The PDK used here is ASAP7 with modified .lib files: the timing, capacitance and power values were changed, while the .lef, .gds and wire RC files are unchanged. All results below are for the modified .lib, and differ from what the original PDK gives.

<file path="src/rtl/parity_checker_pkg.sv">
// parity_checker_pkg: shared FSM state encoding and error-counter width
package parity_checker_pkg;
  typedef enum logic [1:0] {IDLE, DATA, PARITY, DONE} state_t;
  localparam int ERR_CNT_W = 8;
endpackage

</file>
<file path="src/rtl/parity_checker_sat_counter.sv">
// sat_counter: saturating incrementer with synchronous active-low reset
module sat_counter
  import parity_checker_pkg::*;
(
  input  logic                 i_clk,
  input  logic                 i_rst,
  input  logic                 i_inc,
  output logic [ERR_CNT_W-1:0] o_cnt
);
  always_ff @(posedge i_clk) begin
    if (!i_rst) o_cnt <= '0;
    else if (i_inc && o_cnt != '1) o_cnt <= o_cnt + 1'b1;
  end
endmodule

</file>
<file path="config.mk">
export PLATFORM = asap7
export DESIGN_NAME = sat_counter
export DESIGN_NICKNAME = d
export VERILOG_FILES = /design/src/rtl/parity_checker_pkg.sv /design/src/rtl/parity_checker_sat_counter.sv
export SDC_FILE = /design/constraint.sdc
export NUM_CORES = 1
export LEC_CHECK = 0
export ABC_CLOCK_PERIOD_IN_PS = 205
export BUFFER_PORTS_ARGS = -buffer_cell BUFx2_ASAP7_75t_R
export CORE_AREA = 1 1 5.1 5.3
export CORNER = WC
export DETAILED_ROUTE_END_ITERATION = 8
export DIE_AREA = 0 0 6.1 6.3
export GPL_TIMING_DRIVEN = 0
export MAX_ROUTING_LAYER = M5
export SETUP_SLACK_MARGIN = 40.0
export SLEW_MARGIN = 25
export SYNTH_ARGS = -nofsm -noshare
export SYNTH_HDL_FRONTEND = slang
export SYNTH_SLANG_ARGS = --single-unit
export WC_NLDM_LIB_FILES = /design/modified/asap7sc7p5t_AO_RVT_SS_nldm_211120.lib /design/modified/asap7sc7p5t_INVBUF_RVT_SS_nldm_220122.lib /design/modified/asap7sc7p5t_OA_RVT_SS_nldm_211120.lib /design/modified/asap7sc7p5t_SIMPLE_RVT_SS_nldm_211120.lib /design/modified/asap7sc7p5t_SEQ_RVT_SS_nldm_220123.lib
</file>
<file path="constraint.sdc">
# times in ps, capacitances in fF
create_clock -name i_clk -period 205 [get_ports i_clk]
set_input_delay 30.75 -clock i_clk [delete_from_list [all_inputs] [get_ports i_clk]]
set_output_delay 30.75 -clock i_clk [all_outputs]
set_load 1 [all_outputs]
</file>
<file path="asap7_excerpts/config.mk">
# Excerpt of asap7/config.mk
# A value set with ?= is a default, which the design's own settings replace.
export DONT_USE_CELLS          = *x1p*_ASAP7* *xp*_ASAP7*
export DONT_USE_CELLS          += SDF* ICG*
export MIN_ROUTING_LAYER       ?= M2
export MIN_CLK_ROUTING_LAYER   ?= M4
export MAX_ROUTING_LAYER       ?= M7
</file>
<file path="asap7_excerpts/tech.lef">
# Excerpt of asap7/lef/asap7_tech_1x_201209.lef
LAYER M1
  TYPE ROUTING ;
  DIRECTION VERTICAL ;
  PITCH 0.036 ;
  WIDTH 0.018 ;
END M1
LAYER M2
  TYPE ROUTING ;
  DIRECTION HORIZONTAL ;
  WIDTH 0.018 ;
  PITCH 0.045 0.036 ;
END M2
LAYER M3
  TYPE ROUTING ;
  DIRECTION VERTICAL ;
  PITCH 0.036 ;
  WIDTH 0.018 ;
END M3
LAYER M4
  TYPE ROUTING ;
  DIRECTION HORIZONTAL ;
  PITCH 0.048 ;
  WIDTH 0.024 ;
END M4
LAYER M5
  TYPE ROUTING ;
  DIRECTION VERTICAL ;
  PITCH 0.048 ;
  WIDTH 0.024 ;
END M5
LAYER M6
  TYPE ROUTING ;
  DIRECTION HORIZONTAL ;
  PITCH 0.064 ;
  WIDTH 0.032 ;
END M6
LAYER M7
  TYPE ROUTING ;
  DIRECTION VERTICAL ;
  PITCH 0.064 ;
  WIDTH 0.032 ;
  TYPE ROUTING ;
  DIRECTION VERTICAL ;
END M7
# Excerpt of asap7/lef/asap7sc7p5t_28_R_1x_220121a.lef
SITE asap7sc7p5t
  CLASS CORE ;
  SIZE 0.054 BY 0.270 ;
END asap7sc7p5t
</file>
<file path="asap7_excerpts/setRC.tcl">
# Excerpt of asap7/setRC.tcl
# Resistance in kohm and capacitance in fF, per um of wire. Final timing uses extracted values instead.
set_layer_rc -layer M2 -resistance 4.62311E-02 -capacitance 1.84542E-01
set_layer_rc -layer M3 -resistance 3.63251E-02 -capacitance 1.53955E-01
set_layer_rc -layer M4 -resistance 2.03083E-02 -capacitance 1.89434E-01
set_layer_rc -layer M5 -resistance 1.93005E-02 -capacitance 1.71593E-01
set_layer_rc -layer M6 -resistance 1.18619E-02 -capacitance 1.76146E-01
set_layer_rc -layer M7 -resistance 1.25311E-02 -capacitance 1.47030E-01
set_wire_rc -signal -resistance 3.23151E-02 -capacitance 1.73323E-01
set_wire_rc -clock -resistance 5.13971E-02 -capacitance 1.44549E-01
</file>
<file path="asap7_excerpts/modified/cells.lib">
/* modified .lib: these are not the original PDK's values */
/* An excerpt, not the whole library; the values are the modified ones that the flow read. Cells:
   for some kinds of gate, the type with the most total area after synthesis of the first run. Some
   cells of the worst setup path after layout of the first run are included. Delay tables are given
   for some arcs of that path, cut to the rows and columns near its slews and loads. Where several
   tables fit an arc's edges, the slowest sets its delay; tables that set no delay on this path are
   left out. Further tables are examples, with their first few index points only. Units and nominal
   conditions, the same in each file, are given once. Other cells, attributes and tables are
   omitted. */
/* /design/modified/asap7sc7p5t_AO_RVT_SS_nldm_211120.lib (modified) */
library (asap7sc7p5t_AO_RVT_SS_nldm_211120) {
  delay_model : table_lookup;
  capacitive_load_unit (1,ff);
  leakage_power_unit : "1pW";
  time_unit : "1ps";
  voltage_unit : "1V";
  input_threshold_pct_fall : 50;
  input_threshold_pct_rise : 50;
  nom_voltage : 0.63;
  output_threshold_pct_fall : 50;
  output_threshold_pct_rise : 50;
  slew_lower_threshold_pct_fall : 10;
  slew_lower_threshold_pct_rise : 10;
  slew_upper_threshold_pct_fall : 90;
  slew_upper_threshold_pct_rise : 90;
  lu_table_template (delay_template_7x7_x1) {
    variable_1 : input_net_transition;
    variable_2 : total_output_net_capacitance;
  }
  power_lut_template (power_template_7x7_x1) {
    variable_1 : input_transition_time;
    variable_2 : total_output_net_capacitance;
  }
  cell (AOI211x1_ASAP7_75t_R) {
    area : 0.17496;
    leakage_power () {
      value : 2785.24;
    }
    pin (Y) {
      direction : output;
      function : "(!A1 * !B * !C) + (!A2 * !B * !C)";
      max_capacitance : 46.08;
      timing () {
        related_pin : "A1";
        timing_sense : negative_unate;
        timing_type : combinational;
        cell_rise (delay_template_7x7_x1) {
          index_1 ("5, 10");
          index_2 ("0.72, 1.44");
          values ( \
            "14.73, 19.873", \
            "15.7739, 20.921" \
          );
        }
      }
      internal_power () {
        related_pin : "C";
        when : "(!A1 * !A2 * !B)";
        rise_power (power_template_7x7_x1) {
          index_1 ("5, 10");
          index_2 ("0.72, 1.44, 2.88");
          values ( \
            "0.112001, 0.113201, 0.114079", \
            "0.109669, 0.111008, 0.112595" \
          );
        }
      }
    }
    pin (A1) {
      direction : input;
      capacitance : 0.79116;
    }
    pin (A2) {
      direction : input;
      capacitance : 0.876576;
    }
    pin (B) {
      direction : input;
      capacitance : 0.852921;
    }
    pin (C) {
      direction : input;
      capacitance : 0.940585;
    }
  }
}
/* /design/modified/asap7sc7p5t_INVBUF_RVT_SS_nldm_220122.lib (modified) */
library (asap7sc7p5t_INVBUF_RVT_SS_nldm_211120) {
  lu_table_template (delay_template_7x7_x1) {
    variable_1 : input_net_transition;
    variable_2 : total_output_net_capacitance;
  }
  power_lut_template (power_template_7x7_x1) {
    variable_1 : input_transition_time;
    variable_2 : total_output_net_capacitance;
  }
  cell (BUFx2_ASAP7_75t_R) {
    area : 0.0729;
    leakage_power () {
      value : 4016.97;
    }
    pin (Y) {
      direction : output;
      function : "A";
      max_capacitance : 92.16;
      timing () {
        related_pin : "A";
        timing_sense : positive_unate;
        timing_type : combinational;
        cell_rise (delay_template_7x7_x1) {
          index_1 ("5, 10, 20");
          index_2 ("1.44, 2.88");
          values ( \
            "16.8409, 20.4963", \
            "18.1499, 21.8217", \
            "20.6289, 24.2676" \
          );
        }
      }
    }
    pin (A) {
      direction : input;
      capacitance : 0.43559;
    }
  }
  cell (INVx1_ASAP7_75t_R) {
    area : 0.04374;
    leakage_power () {
      value : 1279.96;
    }
    pin (Y) {
      direction : output;
      function : "!A";
      max_capacitance : 46.08;
      timing () {
        related_pin : "A";
        timing_sense : negative_unate;
        timing_type : combinational;
        cell_rise (delay_template_7x7_x1) {
          index_1 ("5, 10");
          index_2 ("0.72, 1.44, 2.88");
          values ( \
            "5.46482, 8.04282, 13.1333", \
            "6.43803, 9.03381, 14.1301" \
          );
        }
      }
      internal_power () {
        related_pin : "A";
        rise_power (power_template_7x7_x1) {
          index_1 ("5, 10");
          index_2 ("0.72, 1.44, 2.88");
          values ( \
            "0.0891669, 0.0905434, 0.091522", \
            "0.086618, 0.08858, 0.0897335" \
          );
        }
      }
    }
    pin (A) {
      direction : input;
      capacitance : 0.486163;
    }
  }
}
/* /design/modified/asap7sc7p5t_OA_RVT_SS_nldm_211120.lib (modified) */
library (asap7sc7p5t_OA_RVT_SS_nldm_211120) {
  lu_table_template (delay_template_7x7_x1) {
    variable_1 : input_net_transition;
    variable_2 : total_output_net_capacitance;
  }
  cell (OA211x2_ASAP7_75t_R) {
    area : 0.11664;
    leakage_power () {
      value : 3052.82;
    }
    pin (Y) {
      direction : output;
      function : "(A1 * B * C) + (A2 * B * C)";
      max_capacitance : 92.16;
      timing () {
        related_pin : "A1";
        timing_sense : positive_unate;
        timing_type : combinational;
        cell_rise (delay_template_7x7_x1) {
          index_1 ("5, 10");
          index_2 ("1.44, 2.88, 5.76");
          values ( \
            "29.1321, 34.156, 42.5655", \
            "30.2005, 35.212, 43.6317" \
          );
        }
      }
    }
    pin (A1) {
      direction : input;
      capacitance : 0.457043;
    }
    pin (A2) {
      direction : input;
      capacitance : 0.486217;
    }
    pin (B) {
      direction : input;
      capacitance : 0.368591;
    }
    pin (C) {
      direction : input;
      capacitance : 0.378908;
    }
  }
}
/* /design/modified/asap7sc7p5t_SIMPLE_RVT_SS_nldm_211120.lib (modified) */
library (asap7sc7p5t_SIMPLE_RVT_SS_nldm_211120) {
  lu_table_template (delay_template_7x7_x1) {
    variable_1 : input_net_transition;
    variable_2 : total_output_net_capacitance;
  }
  cell (AND2x4_ASAP7_75t_R) {
    area : 0.1458;
    leakage_power () {
      value : 5465.47;
    }
    pin (Y) {
      direction : output;
      function : "(A * B)";
      max_capacitance : 184.32;
      timing () {
        related_pin : "B";
        timing_sense : positive_unate;
        timing_type : combinational;
        cell_rise (delay_template_7x7_x1) {
          index_1 ("10, 20, 40");
          index_2 ("2.88, 5.76");
          values ( \
            "27.8036, 33.3129", \
            "31.0735, 36.5652", \
            "37.1111, 42.5921" \
          );
        }
      }
    }
    pin (A) {
      direction : input;
      capacitance : 0.800363;
    }
    pin (B) {
      direction : input;
      capacitance : 0.768493;
    }
  }
  cell (AND4x2_ASAP7_75t_R) {
    area : 0.11664;
    pin (Y) {
      direction : output;
      function : "(A * B * C * D)";
      max_capacitance : 92.16;
      timing () {
        related_pin : "C";
        timing_sense : positive_unate;
        timing_type : combinational;
        cell_rise (delay_template_7x7_x1) {
          index_1 ("5, 10");
          index_2 ("1.44, 2.88");
          values ( \
            "50.461, 57.7062", \
            "51.6825, 58.9445" \
          );
        }
      }
    }
    pin (A) {
      direction : input;
      capacitance : 0.463611;
    }
    pin (B) {
      direction : input;
      capacitance : 0.428522;
    }
    pin (C) {
      direction : input;
      capacitance : 0.425473;
    }
    pin (D) {
      direction : input;
      capacitance : 0.440319;
    }
  }
  cell (NOR2x1_ASAP7_75t_R) {
    area : 0.08748;
    leakage_power () {
      value : 1717.71;
    }
    pin (Y) {
      direction : output;
      function : "(!A * !B)";
      max_capacitance : 46.08;
      timing () {
        related_pin : "A";
        timing_sense : negative_unate;
        timing_type : combinational;
        cell_rise (delay_template_7x7_x1) {
          index_1 ("5, 10, 20");
          index_2 ("0.72, 1.44");
          values ( \
            "7.66959, 10.2271", \
            "8.56724, 11.1438", \
            "10.1212, 12.717" \
          );
        }
      }
    }
    pin (A) {
      direction : input;
      capacitance : 0.799174;
    }
    pin (B) {
      direction : input;
      capacitance : 0.812306;
    }
  }
  cell (OR3x1_ASAP7_75t_R) {
    area : 0.08748;
    leakage_power () {
      value : 3016.37;
    }
    pin (Y) {
      direction : output;
      function : "(A) + (B) + (C)";
      max_capacitance : 46.08;
    }
    pin (A) {
      direction : input;
      capacitance : 0.494261;
    }
    pin (B) {
      direction : input;
      capacitance : 0.459813;
    }
    pin (C) {
      direction : input;
      capacitance : 0.460282;
    }
  }
  cell (OR4x2_ASAP7_75t_R) {
    area : 0.11664;
    pin (Y) {
      direction : output;
      function : "(A) + (B) + (C) + (D)";
      max_capacitance : 92.16;
      timing () {
        related_pin : "D";
        timing_sense : positive_unate;
        timing_type : combinational;
        cell_rise (delay_template_7x7_x1) {
          index_1 ("10, 20, 40, 80");
          index_2 ("1.44, 2.88");
          values ( \
            "13.2969, 16.0457", \
            "15.243, 17.983", \
            "18.9648, 21.6635", \
            "24.342, 27.1237" \
          );
        }
      }
    }
    pin (A) {
      direction : input;
      capacitance : 0.497165;
    }
    pin (B) {
      direction : input;
      capacitance : 0.456991;
    }
    pin (C) {
      direction : input;
      capacitance : 0.454856;
    }
    pin (D) {
      direction : input;
      capacitance : 0.470957;
    }
  }
  cell (XNOR2x1_ASAP7_75t_R) {
    area : 0.17496;
    leakage_power () {
      value : 7611.11;
    }
    pin (Y) {
      direction : output;
      function : "(A * B) + (!A * !B)";
      max_capacitance : 46.08;
      timing () {
        related_pin : "A";
        timing_sense : positive_unate;
        timing_type : combinational;
        when : "B";
        cell_rise (delay_template_7x7_x1) {
          index_1 ("10, 20, 40");
          index_2 ("0.72, 1.44");
          values ( \
            "28.8131, 32.0402", \
            "32.1483, 35.2564", \
            "38.2781, 41.4944" \
          );
        }
      }
    }
    pin (A) {
      direction : input;
      capacitance : 0.97517;
    }
    pin (B) {
      direction : input;
      capacitance : 0.981344;
    }
  }
}
/* /design/modified/asap7sc7p5t_SEQ_RVT_SS_nldm_220123.lib (modified) */
library (asap7sc7p5t_SEQ_RVT_SS_nldm_220123) {
  lu_table_template (delay_template_7x7) {
    variable_1 : input_net_transition;
    variable_2 : total_output_net_capacitance;
  }
  power_lut_template (passive_power_template_7x1) {
    variable_1 : input_transition_time;
  }
  cell (DFFHQNx1_ASAP7_75t_R) {
    area : 0.2916;
    leakage_power () {
      value : 7272.43;
    }
    pin (QN) {
      direction : output;
      function : "IQN";
      max_capacitance : 46.08;
      timing () {
        related_pin : "CLK";
        timing_sense : non_unate;
        timing_type : rising_edge;
        cell_rise (delay_template_7x7) {
          index_1 ("10, 20");
          index_2 ("1.44, 2.88");
          values ( \
            "56.4023, 65.4152", \
            "59.0485, 68.0581" \
          );
        }
      }
    }
    pin (CLK) {
      direction : input;
      capacitance : 0.393041;
      internal_power () {
        when : "(!D * !QN)";
        fall_power (passive_power_template_7x1) {
          index_1 ("5, 10");
          values ( \
            "0.248216, 0.247059" \
          );
        }
      }
    }
    pin (D) {
      direction : input;
      capacitance : 0.461759;
    }
    ff (IQN,IQNN) {
      clocked_on : "CLK";
      next_state : "!D";
    }
  }
}
</file>
# results with the modified .lib
# After elaboration in Yosys (flattened, before gate mapping)

Index checks and enable logic that the tools add are counted.
W data, S select, Z words.

Register bits after elaboration: 8

$add $sub $neg: 1
Equality and inequality tests: 1
Reduce and logical (&&, ||, !) cells: 1

Operator list:

| operator              | count |
|---|---|
| $add A8 B1 Y8 const B | 1 |
| $ne A8 B8 Y1 const B  | 1 |
| $logic_and A1 B1 Y1   | 1 |

# Depth between registers and ports, before layout

Gate-level depths: netlist of the first run.

Word-level depth: 2
Gate-level depth with buffers: 5

# Worst setup path before layout of the first run

Ideal clock, no wire load.

Kind: flip-flop to flip-flop
Start point: register o_cnt[5]
End point: register o_cnt[4]
Setup time: 19.7 ps
Arrival: 205.8 ps
Data required time: 185.3 ps
Setup slack: -20.5 ps
Cell stages (with the launch flop): 5
Path buffers: 0
Clock period less this slack: 225.5 ps
Cell sequence: DFFHQNx1 -> OR4x2 -> AND4x2 -> XNOR2x1 -> AND2x4

Cells in the longest elaborated chain, start to end: 2

Ends and longest elaborated chain:

| what                   | RTL line                         | source |
|---|---|---|
| from (decl)            | parity_checker_sat_counter.sv:8  | `output logic [ERR_CNT_W-1:0] o_cnt` |
| from (signal assigned) | parity_checker_sat_counter.sv:12 | `else if (i_inc && o_cnt != '1) o_cnt <= o_cnt + 1'b1;` |
| $ne A8 B8 Y1           | parity_checker_sat_counter.sv:12 |  |
| $logic_and A1 B1 Y1    | parity_checker_sat_counter.sv:12 |  |

Every way passes these cells.
A chain may end at the register's enable or synchronous reset.

# Worst setup path in the final report of the first run

Start point: register o_cnt[6]
End point: register o_cnt[4]

Same word-level chain as after synthesis.

# The excerpt's cells in the synthesized netlist of the first run

Cells by type:

| library cell                  | count | area (um2) |
|---|---|---|
| DFFHQNx1                      | 8     | 2.333 |
| INVx1                         | 10    | 0.437 |
| AOI211x1                      | 2     | 0.350 |
| OA211x2                       | 3     | 0.350 |
| NOR2x1                        | 3     | 0.262 |
| OR3x1                         | 3     | 0.262 |
| XNOR2x1                       | 1     | 0.175 |
| AND2x4                        | 1     | 0.146 |
| BUFx2                         | 2     | 0.146 |
| AND4x2                        | 1     | 0.117 |
| OR4x2                         | 1     | 0.117 |
| types not in the excerpt (10) | 12    | 1.210 |
| all cells                     | 47    | 5.905 |

# Worst setup path after layout of the first run, arc by arc

With extracted wires. A load is pins plus wire; the timer also models wire resistance, so a delay can differ from the table's value at that load.

Kind: flip-flop to flip-flop
Launch clock arrival: 36.3 ps

Arcs:

| library cell | arc     | edges      | input wire delay (ps) | input slew (ps) | load (fF) | cell delay (ps) | arrival at the output (ps) |
|---|---|---|---|---|---|---|---|
| DFFHQNx1     | CLK->QN | rise->rise | 0.0                   | 16.4            | 1.86      | 60.7            | 96.9 |
| OR4x2        | D->Y    | rise->rise | 0.2                   | 32.5            | 1.28      | 17.2            | 114.3 |
| AND4x2       | C->Y    | rise->rise | 0.1                   | 8.0             | 2.35      | 55.7            | 170.1 |
| XNOR2x1      | A->Y    | rise->rise | 0.3                   | 32.4            | 0.84      | 36.5            | 206.9 |
| AND2x4       | B->Y    | rise->rise | 0.1                   | 24.8            | 0.57      | 28.1            | 235.1 |

Arrival: 235.1 ps
Data required time: 227.6 ps
Setup slack: -7.5 ps

# results with the modified .lib
==> metrics.cfg, run 1 <==
[power_and_ir_drop]
power.leakage_uw = 0.341
p_clk_frac = 0.407
pwr-share-seq = 0.448
swShare = 0.316
pwr-share-comb = 0.145
switchingPower_uw = 15.2
power_density_nw_per_um2 = 4910
power_uw = 48.0
vdd_ir_drop_max_v = 0.00174
intPower_uw = 32.5

[finish]
antenna_cells = 0
final_cell_area_um2 = 9.78
nets = 84
multi_input_area_um2 = 2.90
largest_register_ffs = 8
top_register = o_cnt
fin_cells = 109
n_fill_cell = 91
final_util = 0.596
area_growth_syn_to_layout_pct = 65.7
drive_gt1_frac = 0.595
largest_registers = o_cnt (8)
regArea_um2 = 2.33

[timing]
skew_ps = 2.44
finalCritPeriodShare = 1.04
fmax_mhz = 4710
setup_slack_ps = -7.53
rsz0062_at_grt = yes
maxSlewHeadroom = 0.880
setup_viol_count_final = 4
worst_pin_slew_ps = 38.3
slew_viol_final = 0
period_minus_slack_ps = 213
hold_violations = 0
tns_ps = -23.5

[logic_synthesis]
yosys_warnings = 1
synthCells = 47
yosysTopAreaCell = DFFHQNx1
yosys.cell_types.count = 21
synth_area_leaders = DFFHQNx1 (40%), INVx1 (7.4%), AOI211x1 (5.9%)
ys_seq_area_frac = 0.395
synth_top_area_frac = 0.395
synth_nets = 50
synth_seq_cells = 8
synth_area_um2 = 5.91
avgSynthCellArea_um2 = 0.126
synth_flop_cell = DFFHQNx1
synth.most_common_cell = INVx1
synth-async-reset-ratio = 0
netlist_top_cells_count = INVx1 (10), DFFHQNx1 (8), NOR2x1 (3), OA211x2 (3), OR3x1 (3)

[grt]
grt_overflow = 0
grtUsageTotal = 0.0548
grt_max_degree = 8
grt_pass1_vias = 497
grt_first_pass_wirelength_um = 198

[drt]
wl_per_cell_um = 1.10
drt-pass1-iter-count = 2
wl_um = 120
num_vias = 532
m4_length_um = 8
via_per_inst = 4.88
route.detailed.drc = 0
ant_nets = 0
drtIter0Drc = 1
wl_m2_um = 47
wl_m3_um = 57

[setup_path]
r2r_slack_ps = -8
cp_max_fo = 3
critical_path.endpoint = o_cnt[4]$_SDFFE_PN0P_
reg2regPathDepth = 4
required_ps = 228
rr_endpoint = o_cnt[4]$_SDFFE_PN0P_
crit_family = simple AND/OR/NAND/NOR gates
critPathLaunchType = flip-flop
critPathBufInv = 0
crit_arrival_ps = 235
crit_cells = 4
path_cells = OR4x2 -> AND4x2 -> XNOR2x1 -> AND2x4
cp-end-kind = flip-flop
slowest_stage = DFFHQNx1
startpoint = o_cnt[6]$_SDFFE_PN0P_
worstSetupPathType = reg -> reg
cp_slowest_stage_delay_ps = 61
reg2reg_from = o_cnt[6]$_SDFFE_PN0P_

[min_path]
hp-class = in -> reg

[status]
failed_checks = negative setup slack
status = finished, violations left

[clock_network]
cts_buffer_depth = 2
postCtsHoldBufs = 0
ctsRootBufferMaster = BUFx2
tritoncts = built
cts_num_sinks = 8
clk_pin_slew_worst_paths_ps = 16
h-tree-depth = 1
numCtsBuffers = 3
clk_latency_ps = 36

[floorplan]
num_io_pins = 11
die_h_um = 6.30
die_area_um2 = 38.4
core_um2 = 16.4
dieWidth_um = 6.10
start_util = 0.360
rows = 15

[placed_design]
gp_congestion = 0.495
dp_cells = 87
port_buffers = 10
hpwl_um = 78.1
placed_area_um2 = 7.52

[flow_run]
max_cap_viol_count = 0

## cells by family after synthesis
logic type | after synthesis | synth area share
AO/OA/AOI/OAI | 9 | 0.188
XOR/XNOR | 1 | 0.0296
buffers and inverters | 13 | 0.114
flip-flops | 8 | 0.395
AND/OR/NAND/NOR | 16 | 0.274
## worst register-to-register path, stage by stage, from the launching register on
cell and delay, ps:
DFFHQNx1 61, OR4x2 17, AND4x2 56, XNOR2x1 37, AND2x4 28
## how the worst min path moves through the flow
stage                          startpoint                    end  slack [ps]  cells past startpoint
global route                        i_rst  o_cnt[7]$_SDFFE_PN0P_          28                      3
finish                              i_rst  o_cnt[7]$_SDFFE_PN0P_          27                      3
global placement    o_cnt[7]$_SDFFE_PN0P_  o_cnt[7]$_SDFFE_PN0P_          59                      1
detailed placement  o_cnt[7]$_SDFFE_PN0P_  o_cnt[7]$_SDFFE_PN0P_          59                      1
floorplan                           i_rst  o_cnt[7]$_SDFFE_PN0P_          37                      2
CTS                                 i_rst  o_cnt[7]$_SDFFE_PN0P_          27                      3
## final cells by class
type	instances	share of cell area
flip-flops and latches	8	0.238
plain buffers	3	0.0268
repair buffers	29	0.277
clock buffers	3	0.0224
inverters	10	0.0492
well taps	30	0.0894
multi-input cells	26	0.297
## layout by cell type (no fill, tap or decap)
cell | synthesis | routed
AND2x4 | 1 | 1
DFFHQNx1 | 8 | 8
INVx1 | 10 | 7
BUFx2 | 2 | 7
AO21x1 | 2 | 2
BUFx6f | 0 | 4
AOI21x1 | 1 | 1
OR4x1 | 1 | 1
OR4x2 | 1 | 1
AND2x2 | 1 | 1
XNOR2x1 | 1 | 1
OA211x2 | 3 | 3
NOR3x1 | 1 | 1
AOI211x1 | 2 | 2
AND4x2 | 1 | 1
OAI21x1 | 1 | 1
AND3x1 | 1 | 1
NOR2x1 | 3 | 3
OR3x1 | 3 | 3
AND4x1 | 1 | 1
BUFx3 | 1 | 24
OR2x2 | 2 | 2
INVx2 | 0 | 3
## metal layers
layer	part of all wire	vias up	track usage
M7	0	-	-
M6	0	0	-
M5	0.058	0	0.0261
M4	0.067	13	0.0229
M3	0.48	27	0.0773
M2	0.39	275	0.0822
M1	-	217	-
## metrics by stage
| stage | worst slack (ps) | hold slack [ps] |
|---|---|---|
| 6_report | -7.53 | 27.4 |
| 5_1_grt | -13.4 | 28.0 |
| 4_1_cts | -9.64 | 26.7 |
| 3_5_place_dp | -26.6 | 58.8 |
| 3_3_place_gp | -25.8 | 58.9 |
| 2_1_floorplan | -15.6 | 36.9 |
## power groups by stage
stage | Clock (µW) | Sequential [µW] | Combinational (µW)
after floorplan | 0 | 22.1 | 2.89
after global placement | 0 | 22.2 | 4.73
after detailed placement | 0 | 22.2 | 4.71
after CTS | 19.7 | 21.5 | 6.19
after global routing | 21.1 | 21.6 | 7.35
final | 19.5 | 21.5 | 6.97
## repair_timing
item	CTS	global route
endpoints found under the hold margin	0	0
pin swaps	6	8
setup endpoints to repair	13	16
resized for setup	10	4
setup buffers	13	6
Note: power is estimated with default switching activity, not from simulation.
==> run 2, diff against run 1 <==
ABC_CLOCK_PERIOD_IN_PS = 210   (was 205)
clock period = 210 ps   (was 205 ps; I/O delays follow)
# results with the modified .lib
==> run 2 against run 1 <==
Compared with the run above: the flow still finishes with violations (negative setup slack); fmax about the same; count of clock-buffer cells in the layout unchanged; clock skew is 0.28 ps lower; via count is 3.0% lower; combinational power down 3.4%; worst hold slack better by 0.37 ps; critical path depth unchanged; largest cell class is now multi-input gates.
==> metrics.cfg, run 2 (synthesis results as in run 1) <==
[drt]
ant_nets = 0  ; unchanged
route.detailed.drc = 0  ; unchanged
drt-pass1-iter-count = 2  ; unchanged
drtIter0Drc = 1  ; unchanged
num_vias = 516  ; -3.0%
wl_um = 117  ; -2.5%
wl_per_cell_um = 1.08  ; -1.6%
via_per_inst = 4.78  ; -2.1%

[finish]
final_util = 0.590  ; -0.00622
nets = 83  ; -1.2%
drive_gt1_frac = 0.590  ; -0.00519
area_growth_syn_to_layout_pct = 63.9
final_cell_area_um2 = 9.68  ; -1.0%
antenna_cells = 0  ; unchanged
largest_registers = o_cnt (8)
top_register = o_cnt
layout_common_cells = BUFx3 (22), BUFx2 (8), DFFHQNx1 (8), INVx1 (7), BUFx6f (4)
largest_register_ffs = 8  ; unchanged
final_common_cell = BUFx3

[clock_network]
clk_pin_slew_worst_paths_ps = 16  ; about the same
tritoncts = built
numCtsBuffers = 3  ; unchanged
h-tree-depth = 1  ; unchanged
postCtsHoldBufs = 0  ; unchanged
cts_buffer_depth = 2  ; unchanged
ctsRootBufferMaster = BUFx2
clk_latency_ps = 36  ; about the same
cts_num_sinks = 8  ; unchanged

[setup_path]
crit_family = simple AND/OR/NAND/NOR gates
worstSetupPathType = reg -> reg
critPathBufInv = 0  ; unchanged
cp_max_fo = 3  ; unchanged
slowest_stage = DFFHQNx1
cp-end-kind = flip-flop
critPathLaunchType = flip-flop
crit_arrival_ps = 235  ; about the same
required_ps = 233  ; +5 ps
path_cells = OR4x2 -> AND4x2 -> XNOR2x1 -> AND2x4
cp_slowest_stage_delay_ps = 61  ; about the same

[flow_run]
max_cap_viol_count = 0  ; unchanged

[grt]
grt_overflow = 0  ; unchanged
grtUsageTotal = 0.0531  ; -0.00175
grt_pass1_vias = 484  ; -2.6%
grt_first_pass_wirelength_um = 190  ; -4.0%
grt_use_m2 = 0.0791  ; -0.00308
busiest_layer = M2
grt_use_m3 = 0.0740  ; -0.00325
m4_usage = 0.0252  ; +0.00229
grt_max_degree = 8  ; unchanged

[timing]
tns_ps = -6.14  ; +17.3 ps
maxSlewHeadroom = 0.880  ; about the same
fmax_mhz = 4700  ; about the same
setup_viol_count_final = 3  ; -1
skew_ps = 2.16  ; -0.285 ps
rsz0062_at_grt = yes
fin_hold_ws_ps = 27.8  ; +0.371 ps
setup_slack_ps = -2.59  ; +4.93 ps
worst_pin_slew_ps = 38.5  ; +0.190 ps
period_minus_slack_ps = 213  ; +0.0690 ps
finalCritPeriodShare = 1.01  ; -0.0244
hold_violations = 0  ; unchanged
slew_viol_final = 0  ; unchanged

[power_and_ir_drop]
power.leakage_uw = 0.333  ; -2.1%
power_density_nw_per_um2 = 4840  ; -1.5%
vdd_ir_drop_max_v = 0.00167  ; -4.2%

[floorplan]
rows = 15  ; unchanged
num_io_pins = 11  ; unchanged
die_area_um2 = 38.4  ; unchanged
dieWidth_um = 6.10  ; unchanged
start_util = 0.360  ; unchanged
die_h_um = 6.30  ; unchanged
core_um2 = 16.4  ; unchanged

[placed_design]
port_buffers = 10  ; unchanged
gp_congestion = 0.495  ; unchanged
hpwl_um = 78.1  ; unchanged
pre_cts_slack_ps = -21.6  ; +5.00 ps
placed_area_um2 = 7.52  ; unchanged

[status]
status = finished, violations left
failed_checks = negative setup slack

[min_path]
hp-class = in -> reg

run 2: cell count changes in the layout (fill, tap and decap cells not counted):
cell	change
BUFx3	-2
BUFx2	+1
run 2: worst paths after layout:
| path | to | slack [ps] | depth (start not counted) | startpoint |
|---|---|---|---|---|
| setup / recovery | o_cnt[4]$_SDFFE_PN0P_ | -3 | 4 | o_cnt[6]$_SDFFE_PN0P_ |
| hold / removal | o_cnt[7]$_SDFFE_PN0P_ | 28 | 3 | i_rst |
| setup reg to reg | o_cnt[4]$_SDFFE_PN0P_ | -3 | 4 | o_cnt[6]$_SDFFE_PN0P_ |
| hold reg to reg | o_cnt[7]$_SDFFE_PN0P_ | 69 | 2 | o_cnt[7]$_SDFFE_PN0P_ |
run 2: cell type report:
type,instances,area [µm²]
clock buffer,3,0.219
timing repair buffer,28,2.61
tap,30,0.875
multi-input combinational,26,2.90
buffer,3,0.262
inverter,10,0.481
sequential,8,2.33
fill,93,6.72
run 2: timing repair:
item / in CTS / in global routing
endpoints found under the hold margin: 0 / 0
resized for setup: 9 / 4
pin swaps: 6 / 8
endpoints found under the setup margin: 9 / 13
setup buffers: 11 / 7
run 2: stage by stage:
step           instances  power (µW)
2_1_floorplan         47        24.4
3_3_place_gp          87        26.3
3_5_place_dp          87        26.3
4_1_cts              101        45.9
5_1_grt              108        48.8
6_report             108        46.8
run 2: metal layers:
layer,up-vias,wire [µm]
M7,-,0
M6,0,0
M5,0,6
M4,11,7
M3,26,57
M2,264,46
M1,215,-
run 2: tightest hold or removal path, delay by kind of cell:
kind            cells  cell delay (ps)
buf+inv             2               35
compound gates      1                9
run 2: power breakdown:
group	leakage, µW	switching (µW)	total (µW)	internal (µW)
registers	0.0476	0.712	21.0	20.3
clock network	0.00603	11.0	19.1	8.10
logic	0.280	3.09	6.73	3.36
total	0.333	14.8	46.8	31.7
==> run 3, diff against run 2 <==
SKIP_CTS_REPAIR_TIMING = 1   (was default)
# results with the modified .lib
==> run 3 against run 2 <==
Compared with the run above: the flow still finishes with violations (negative setup slack); routed wire length is 0.85% higher; cell area decreased by 3.5%; flip-flop and latch count unchanged; count of clock-buffer cells in the layout stayed put; largest power group unchanged; highest routed layer unchanged.
==> metrics.cfg, run 3 (synthesis results as in run 1) <==
[setup_path]
crit_arrival_ps = 240  ; +4 ps
worstSetupPathType = reg -> reg
cp_slowest_stage_delay_ps = 64  ; +3 ps
startpoint = o_cnt[4]$_SDFFE_PN0P_
path_cells = OR4x2 -> AND4x2 -> XNOR2x1 -> AND2x4
reg2reg_from = o_cnt[4]$_SDFFE_PN0P_
required_ps = 234  ; about the same
cp-end-kind = flip-flop
critPathLaunchType = flip-flop
slowest_stage = DFFHQNx1
cp_max_fo = 4  ; +1

[drt]
wl_per_cell_um = 1.12  ; +3.7%
route.detailed.drc = 0  ; unchanged
wl_um = 118  ; +0.85%
num_vias = 501  ; -2.9%
drt-pass1-iter-count = 2  ; unchanged
drtIter0Drc = 3  ; +2
ant_nets = 0  ; unchanged
via_per_inst = 4.77  ; -0.13%

[power_and_ir_drop]
power_uw = 46.0  ; -1.7%
power_density_nw_per_um2 = 4920  ; +1.8%
intPower_uw = 31.3  ; -1.4%
pwr-share-comb = 0.132  ; -0.012
power.leakage_uw = 0.309  ; -7.3%
pwr-share-seq = 0.459  ; +0.010
swShare = 0.314  ; -0.00180
vdd_ir_drop_max_v = 0.00162  ; -2.7%
switchingPower_uw = 14.4  ; -2.3%
p_clk_frac = 0.409  ; +0.002

[floorplan]
die_h_um = 6.30  ; unchanged
dieWidth_um = 6.10  ; unchanged
rows = 15  ; unchanged
core_um2 = 16.4  ; unchanged
start_util = 0.360  ; unchanged
num_io_pins = 11  ; unchanged
die_area_um2 = 38.4  ; unchanged

[timing]
setup_slack_ps = -5.39  ; -2.80 ps
period_minus_slack_ps = 215  ; +2.80 ps
hold_violations = 0  ; unchanged
fmax_mhz = 4640  ; -1.3%
slew_viol_final = 0  ; unchanged
worst_pin_slew_ps = 50.2  ; +11.7 ps
skew_ps = 1.86  ; -0.295 ps
maxSlewHeadroom = 0.843  ; -0.0366
setup_viol_count_final = 2  ; -1
rsz0062_at_grt = yes
finalCritPeriodShare = 1.03  ; +0.0133

[finish]
area_growth_syn_to_layout_pct = 58.3
nets = 80  ; -3.6%
drive_gt1_frac = 0.573  ; -0.0164
final_cell_area_um2 = 9.35  ; -3.5%
final_common_cell = BUFx3
largest_registers = o_cnt (8)
largest_register_ffs = 8  ; unchanged
top_register = o_cnt
antenna_cells = 0  ; unchanged
layout_common_cells = BUFx3 (19), BUFx2 (9), DFFHQNx1 (8), INVx1 (7)
n_fill_cell = 98  ; +5.4%

[clock_network]
clk_latency_ps = 36  ; about the same
clk_pin_slew_worst_paths_ps = 15  ; about the same
numCtsBuffers = 3  ; unchanged
tritoncts = built
ctsRootBufferMaster = BUFx2
cts_num_sinks = 8  ; unchanged
cts_buffer_depth = 2  ; unchanged
h-tree-depth = 1  ; unchanged

[min_path]
hp-class = in -> reg
hold_start = i_rst

[status]
failed_checks = negative setup slack
status = finished, violations left

[placed_design]
hpwl_um = 78.1  ; unchanged
gp_congestion = 0.495  ; unchanged
placed_area_um2 = 7.52  ; unchanged
port_buffers = 10  ; unchanged

[grt]
grt_max_degree = 8  ; unchanged
grt_pass1_vias = 418  ; -14%
grt_first_pass_wirelength_um = 162  ; -15%
grtUsageTotal = 0.0466  ; -0.00651
grt_overflow = 0  ; unchanged

[flow_run]
max_cap_viol_count = 0  ; unchanged

run 3: changes by cell type in the layout (fill, tap and decap cells not counted):
cell    before  now
BUFx6f       4    3
BUFx2        8    9
BUFx3       22   19
run 3: path summary, 6_finish.rpt:
check                           slack (ps)  cells past startpoint                     to
worst max register to register          -5                      4  o_cnt[4]$_SDFFE_PN0P_
worst max-delay path                    -5                      4  o_cnt[4]$_SDFFE_PN0P_
worst min-delay path                    27                      3  o_cnt[7]$_SDFFE_PN0P_
worst min register to register          69                      2  o_cnt[7]$_SDFFE_PN0P_
run 3: cell type report:
type                    instances  area (µm²)  share of cell area
multi-input cells              26        2.90               0.310
flip-flops and latches          8        2.33               0.250
repair buffers                 25        2.29               0.245
well taps                      30       0.875              0.0936
inverters                      10       0.481              0.0515
plain buffers                   3       0.248              0.0265
clock buffers                   3       0.219              0.0234
run 3: routing by layer:
| layer | vias to the layer above | track usage | wire length (µm) |
|---|---|---|---|
| M3 | 20 | 0.0594 | 56 |
| M5 | 0 | 0.0239 | 6 |
| M7 | - | - | 0 |
| M2 | 259 | 0.0730 | 47 |
| M1 | 211 | - | - |
| M4 | 11 | 0.0229 | 7 |
| M6 | 0 | - | 0 |
run 3: worst max-delay path, delay by kind of cell, from the launching register on:
family	cells	cell delay [ps]
simple gates	3	103
xor+xnor	1	37
flops	1	64
run 3: stage by stage:
step / setup WS (ps) / hold WS (ps) / utilization / std cells / setup TNS [ps]
global route: -9.69 / 27.5 / 0.570 / 105 / -14.7
floorplan: -10.6 / 37.6 / - / 47 / -11.5
CTS: -17.2 / 26.7 / 0.472 / 90 / -25.7
global placement: -20.8 / 58.9 / 0.459 / 87 / -27.8
finish: -5.39 / 27.2 / 0.570 / 105 / -7.32
detailed placement: -21.6 / 58.8 / 0.459 / 87 / -28.6
run 3: power by group through the flow:
| stage | registers, µW | clock network [µW] | logic (µW) |
|---|---|---|---|
| final | 21.1 | 18.8 | 6.06 |
| after global routing | 21.1 | 20.9 | 6.44 |
| after global placement | 21.7 | 0 | 4.62 |
| after floorplan | 21.6 | 0 | 2.82 |
| after CTS | 21.2 | 19.2 | 4.64 |
| after detailed placement | 21.7 | 0 | 4.60 |
